**src/rtl/mips_wb_pkg.sv**
```systemverilog
// Shared types and helpers for the MIPS posted-write buffer.
package mips_wb_pkg;

  localparam int WB_DATA_W   = 32;
  localparam int WB_BE_W     = 4;
  // Word addresses are held zero-extended to a fixed width so the entry type can be shared.
  localparam int WB_WA_MAX_W = 62;

  typedef struct packed {
    logic [WB_WA_MAX_W-1:0] word_addr;
    logic [WB_DATA_W-1:0]   data;
    logic [WB_BE_W-1:0]     be;
    logic                   valid;
  } wb_entry_t;

  typedef enum logic {
    DRAIN_IDLE  = 1'b0,
    DRAIN_ISSUE = 1'b1
  } drain_state_t;

  function automatic int WB_PTR_W(input int depth);
    return $clog2(depth) + 1;
  endfunction

endpackage

```
**src/rtl/mips_wb_lane_select.sv**
```systemverilog
// Youngest-match selector: scans slots from the oldest position up to tail-1 so the youngest match wins.
module mips_wb_lane_select
  import mips_wb_pkg::*;
#(
  parameter int  DEPTH = 4,
  localparam int IDX_W = WB_PTR_W(DEPTH) - 1
) (
  input  logic [DEPTH-1:0] match,
  input  logic [IDX_W-1:0] tail_idx,
  output logic             hit,
  output logic [IDX_W-1:0] sel
);

  always_comb begin
    logic [IDX_W-1:0] idx;
    hit = 1'b0;
    sel = '0;
    idx = '0;
    for (int k = DEPTH; k >= 1; k--) begin
      idx = tail_idx - IDX_W'(k);
      if (match[idx]) begin
        hit = 1'b1;
        sel = idx;
      end
    end
  end

endmodule

```
**src/rtl/mips_write_buffer.sv**
```systemverilog
// Posted-write buffer between the MIPS data port and an Avalon write slave, with
// byte-lane store merging and per-byte store-to-load forwarding.
module mips_write_buffer
  import mips_wb_pkg::*;
#(
  parameter int DEPTH    = 4,
  parameter int MERGE_EN = 1,
  parameter int ADDR_W   = 32
) (
  input  logic                   clk,
  input  logic                   rst,
  input  logic                   wr_valid,
  input  logic [ADDR_W-1:0]      wr_address,
  input  logic [31:0]            wr_data,
  input  logic [3:0]             wr_byteenable,
  output logic                   wr_ready,
  input  logic [ADDR_W-1:0]      lk_address,
  output logic [3:0]             lk_byteenable,
  output logic [31:0]            lk_data,
  output logic [ADDR_W-1:0]      mem_address,
  output logic                   mem_write,
  output logic [31:0]            mem_writedata,
  output logic [3:0]             mem_byteenable,
  input  logic                   waitrequest,
  output logic [$clog2(DEPTH):0] count,
  output logic                   empty
);

  localparam int PTR_W = WB_PTR_W(DEPTH);
  localparam int IDX_W = PTR_W - 1;
  localparam int WA_W  = ADDR_W - 2;

  wb_entry_t            ent [DEPTH];
  logic [PTR_W-1:0]     head, tail, head_n, tail_n;
  logic [IDX_W-1:0]     head_idx, tail_idx;
  drain_state_t         state, state_n;
  logic                 full, push, pop, alloc;
  logic                 merge_hit;
  logic [IDX_W-1:0]     merge_sel;
  logic [DEPTH-1:0]     merge_match;
  logic [31:0]          merge_data;
  logic [3:0]           merge_be;
  logic [WB_WA_MAX_W-1:0] wr_wa, lk_wa;
  logic                 unused_addr_lsbs;

  assign unused_addr_lsbs = ^{wr_address[1:0], lk_address[1:0]};

  assign wr_wa    = WB_WA_MAX_W'(wr_address[ADDR_W-1:2]);
  assign lk_wa    = WB_WA_MAX_W'(lk_address[ADDR_W-1:2]);
  assign head_idx = head[IDX_W-1:0];
  assign tail_idx = tail[IDX_W-1:0];
  assign full     = (head[PTR_W-1] != tail[PTR_W-1]) && (head_idx == tail_idx);

  // Store acceptance: merge into an existing entry, otherwise allocate at the tail.
  always_comb begin
    merge_match = '0;
    for (int i = 0; i < DEPTH; i++) begin
      merge_match[i] = (MERGE_EN != 0) && ent[i].valid && (ent[i].word_addr == wr_wa)
                       && !(mem_write && (IDX_W'(i) == head_idx));
    end
  end

  mips_wb_lane_select #(.DEPTH(DEPTH)) u_merge_sel (
    .match    (merge_match),
    .tail_idx (tail_idx),
    .hit      (merge_hit),
    .sel      (merge_sel)
  );

  always_comb begin
    merge_be   = ent[merge_sel].be | wr_byteenable;
    merge_data = ent[merge_sel].data;
    for (int b = 0; b < 4; b++) begin
      if (wr_byteenable[b]) merge_data[8*b +: 8] = wr_data[8*b +: 8];
    end
  end

  assign wr_ready = !full || merge_hit;
  assign push     = wr_valid && wr_ready;
  assign alloc    = push && !merge_hit;
  assign pop      = mem_write && !waitrequest;
  assign head_n   = head + PTR_W'(pop);
  assign tail_n   = tail + PTR_W'(alloc);

  // Entry storage: only the valid bits are reset.
  always_ff @(posedge clk or negedge rst) begin
    if (!rst) begin
      for (int i = 0; i < DEPTH; i++) ent[i].valid <= 1'b0;
    end else begin
      if (pop) ent[head_idx].valid <= 1'b0;
      if (push && merge_hit) begin
        ent[merge_sel].data <= merge_data;
        ent[merge_sel].be   <= merge_be;
      end else if (alloc) begin
        ent[tail_idx] <= '{word_addr: wr_wa, data: wr_data, be: wr_byteenable, valid: 1'b1};
      end
    end
  end

  always_ff @(posedge clk or negedge rst) begin
    if (!rst) begin
      head  <= '0;
      tail  <= '0;
      count <= '0;
      empty <= 1'b1;
    end else begin
      head  <= head_n;
      tail  <= tail_n;
      count <= tail_n - head_n;
      empty <= (tail_n == head_n) && (state_n == DRAIN_IDLE);
    end
  end

  // Drain sequencer: present the head, hold it through waitrequest, then idle one cycle.
  always_ff @(posedge clk or negedge rst) begin
    if (!rst) state <= DRAIN_IDLE;
    else      state <= state_n;
  end

  always_comb begin
    state_n = state;
    case (state)
      DRAIN_IDLE:  if (count != '0) state_n = DRAIN_ISSUE;
      DRAIN_ISSUE: if (!waitrequest) state_n = DRAIN_IDLE;
      default:     state_n = DRAIN_IDLE;
    endcase
  end

  assign mem_write      = (state == DRAIN_ISSUE);
  assign mem_address    = {ent[head_idx].word_addr[WA_W-1:0], 2'b00};
  assign mem_writedata  = ent[head_idx].data;
  assign mem_byteenable = ent[head_idx].be;

  // Forwarding: each byte lane independently picks its youngest covering entry.
  for (genvar b = 0; b < 4; b++) begin : g_lane
    logic [DEPTH-1:0] lane_match;
    logic             lane_hit;
    logic [IDX_W-1:0] lane_sel;

    always_comb begin
      lane_match = '0;
      for (int i = 0; i < DEPTH; i++) begin
        lane_match[i] = ent[i].valid && ent[i].be[b] && (ent[i].word_addr == lk_wa);
      end
    end

    mips_wb_lane_select #(.DEPTH(DEPTH)) u_lane_sel (
      .match    (lane_match),
      .tail_idx (tail_idx),
      .hit      (lane_hit),
      .sel      (lane_sel)
    );

    assign lk_byteenable[b]  = lane_hit;
    assign lk_data[8*b +: 8] = lane_hit ? ent[lane_sel].data[8*b +: 8] : 8'h00;
  end

endmodule

```
**config.mk**
```make
export PLATFORM = ihp-sg13g2
export DESIGN_NAME = mips_write_buffer
export DESIGN_NICKNAME = d
export VERILOG_FILES = /design/src/rtl/mips_wb_pkg.sv /design/src/rtl/mips_wb_lane_select.sv /design/src/rtl/mips_write_buffer.sv
export SDC_FILE = /design/constraint.sdc
export NUM_CORES = 1
export LEC_CHECK = 0
export ABC_AREA = 0
export BUFFER_PORTS_ARGS = -buffer_cell sg13g2_buf_2
export CORE_MARGIN = 30
export CORE_UTILIZATION = 56
export DETAILED_ROUTE_END_ITERATION = 7
export PLACE_DENSITY = 0.85
export SYNTH_ARGS = -nofsm -noshare
export SYNTH_HDL_FRONTEND = slang
export SYNTH_SLANG_ARGS = --single-unit
export TNS_END_PERCENT = 10
```
**constraint.sdc**
```tcl
create_clock -name clk -period 2 [get_ports clk]
set_clock_uncertainty 0.15 [all_clocks]
set_input_delay 0.1 -clock clk [delete_from_list [all_inputs] [get_ports clk]]
set_output_delay 0.1 -clock clk [all_outputs]
set_load 0.005 [all_outputs]
```
==> results.toml <==
[clock_network]
cts_sinks = 279
numCtsBuffers = 44
cts_tree = "built"
cts.path.max_buffers = 3
htreeDepth = 3
clk_latency_ns = 0.33
clk_pin_slew_ns = 0.03
root_buffer = "buf_8"

[grt]
grt_pass1_vias = 21800
grt.metal4_usage_pct = 3.71
grt_max_degree = 9
use_metal2_pct = 36.3
grt_pass1_wl_um = 183000
grt_util_all_layers_pct = 14.8
grt_overflow_total = 0
antenna_found_initial = 0
gr-max-usage-layer = "Metal2"
use_metal3_pct = 20.9

[timing]
rsz0062_at_grt = "yes"
slew_violations = 0
relSlewSlack_pct = 77.8
finalCritPeriodShare_pct = 143
tightest_slew_ns = 0.557
max_clock_freq_mhz = 350
finalSetupViolCount = 310
hold_viol = 0
period_needed_ns = 2.86
drv_fanout = 0
fin_ws_ns = -0.860

[synth]
synth_top_area_share_pct = 33.3
synth_comb_area_leader = "multiplexers"
yosysUniqueCellTypes = 44
synth-compound-area-share_pct = 10.1
ys_seq_area_share_pct = 33.3
avgSynthCellArea_sq_um = 17.1
synth_flop_cell = "dfrbpq_1"
syn_area_sq_um = 41100
synth-simple-area-share_pct = 13.1
syn_inst = 2405
synthTopCellsByArea = "dfrbpq_1 (33%), mux2_1 (13%), xnor2_1 (7.6%), mux4_1 (6.1%), o21ai_1 (5.8%)"
synth_top_cell_by_area = "dfrbpq_1"
synth_mux_area_share_pct = 19.1
synth_xor_area_share_pct = 9.04
yosysWarnings = 5
ys_ff_latch = 279

[detailed_routing]
totalWireLength_um = 130000
wl_per_cell_um = 40.6
route.detailed.drc = 0
ant_nets = 0
avgViaCountPerCell = 7.31
drt_iter0_drc = 2742
first_pass_iters = 5
vias = 23500

[floorplanning]
core_sq_um = 72500
ios = 214
core.rowCount = 71
die_x_um = 331
dieArea_sq_um = 110000
die_h_um = 331
tapCellCount = 0
initial_core_util_pct = 56.7

[setup_path]
cp_num_buf_inv = 5
cp.arrival_ns = 2.61
setup.worst_path.start_class = "register"
cp_top_family = "simple AND/OR/NAND/NOR gates"
critPathMaxFanout = 8
crit_chain = "xnor2_1 -> nand4_1 -> nor4_2 -> buf_4 -> nand3_1 -> o21ai_1 -> o21ai_1 -> buf_8 -> buf_16 -> buf_1 -> mux2_1 -> nand3_1 -> o21ai_1 -> buf_2"
worst_path_largest_cell_delay_ns = 0.29
slowest_stage = "nand4_1"
crit_path_frequent_cell = "o21ai_1"
cp-end-kind = "output pin"
crit_required_ns = 1.75
crit_type = "register to output pin"

[worst_hold_path]
min_path_type = "primary input to register"

[layout]
syn_to_final_growth_pct = 22.7
n_antenna_cell = 0
stdcell_count = 3210
finalNetCount = 3310
final_common_cell = "buf_1"
seqCellArea_sq_um = 13700
multi_input_area_sq_um = 21400
drive_gt1_share_pct = 20.6
fillCellCount = 2805
final_cell_mix = "buf_1 (384), buf_2 (332), mux2_1 (294), dfrbpq_1 (270)"

[placed_design]
place_ws_ns = -0.629
placed_cells = 3059
gp_congestion = 0.583
io_buffers = 207
dp_hpwl_um = 92400

[pwr]
leakage_nw = 1900
ir_drop_mv = 9.99
p_per_area_nw_per_um2 = 629

[flow_run]
cap_violations = 0

[outcome]
status = "finished with violations"
violations = "negative setup slack"
## registers in the layout, indices dropped and copies added (netlist names)
name       count
mem_write      1
empty          1
head           3
ent          268
tail           3
count          3
## cell families after synthesis
group,Yosys count
AO/OA/AOI/OAI,414
AND/OR/NAND/NOR,538
buffers and inverters,556
multiplexers,360
XOR/XNOR,256
flip-flops,279
other,2
## cell type report
class	instances	share of cell area, %
Clock buffer	49	4.02
Timing Repair Buffer	952	21.6
Multi-Input combinational cell	1568	42.4
Inverter	95	1.03
Sequential cell	279	27.1
Tie cell	266	3.83
Clock inverter	1	0.0108
## synthesized netlist by cell type (all sizes together) (6+ instances only)
master / n
a21o: 37
a21oi: 17
a221oi: 13
a22oi: 83
and2: 17
and3: 47
and4: 9
buf: 461
dfrbpq: 279
inv: 95
mux2: 294
mux4: 66
nand2: 104
nand2b: 22
nand3: 124
nand3b: 40
nand4: 80
nor2: 27
nor2b: 6
nor3: 18
nor4: 31
o21ai: 264
or2: 7
xnor2: 216
xor2: 40
## where the power goes
part | switching [mW] | internal, mW
registers | 1.71 | 11.0
logic | 6.91 | 6.97
clock network | 1.87 | 3.23
total | 10.5 | 21.2
## through the flow
| step | area (sq um) | TNS, ns | hold WS (ns) | utilization (%) | total power [mW] |
|---|---|---|---|---|---|
| 2_1_floorplan | 43000 | -2.07 | 0.0470 | - | 21.2 |
| 3_3_place_gp | 46100 | -79.49 | 0.159 | 63.5 | 24.6 |
| 3_5_place_dp | 46100 | -110.00 | 0.174 | 63.5 | 25.2 |
| 4_1_cts | 50000 | -92.84 | 0.000764 | 69.0 | 30.8 |
| 5_1_grt | 50400 | -137.85 | 0.0468 | 69.6 | 32.6 |
| 6_report | 50400 | -124.73 | 0.0735 | 69.6 | 31.7 |
## what timing repair did
item	CTS	global route
hold buffers	66	1
pin swaps	128	64
setup buffers	23	12
hold endpoints to repair	233	1
gates resized for setup	115	63
endpoints found under the setup margin	358	332
## final timing paths
path,cells past startpoint,slack (ns),start,end
min in group asynchronous,2,0.27,rst,tail[1]$_DFF_PN0_
worst max register to register,13,-0.53,ent[163]$_DFFE_PP_,ent[323]$_DFFE_PP_
max in group asynchronous,4,0.87,rst,mem_write$_DFF_PN0_
worst min-delay path,4,0.07,wr_address[20],ent[253]$_DFFE_PP_
worst max-delay path,14,-0.86,ent[164]$_DFFE_PP_,lk_data[30]
worst min register to register,1,0.19,tail[2]$_DFF_PN0_,tail[2]$_DFF_PN0_
## layer usage
layer / part of all wire (%) / wire length [um]
Metal4: 15 / 19900
Metal3: 39 / 51300
Metal2: 45 / 58100
Metal5: 0.88 / 1140
## worst register-to-register path, stage delays in order, from the launching register on
cell and delay [ns]:
dfrbpq_1 0.22, xnor2_1 0.23, buf_1 0.13, nand4_1 0.17, nor2_1 0.15, and3_2 0.25
or4_1 0.21, buf_2 0.12, buf_2 0.09, nand3_1 0.08, a221oi_1 0.29, buf_8 0.17
a22oi_1 0.08, o21ai_1 0.06
Note: power is estimated with default switching activity, not from simulation.
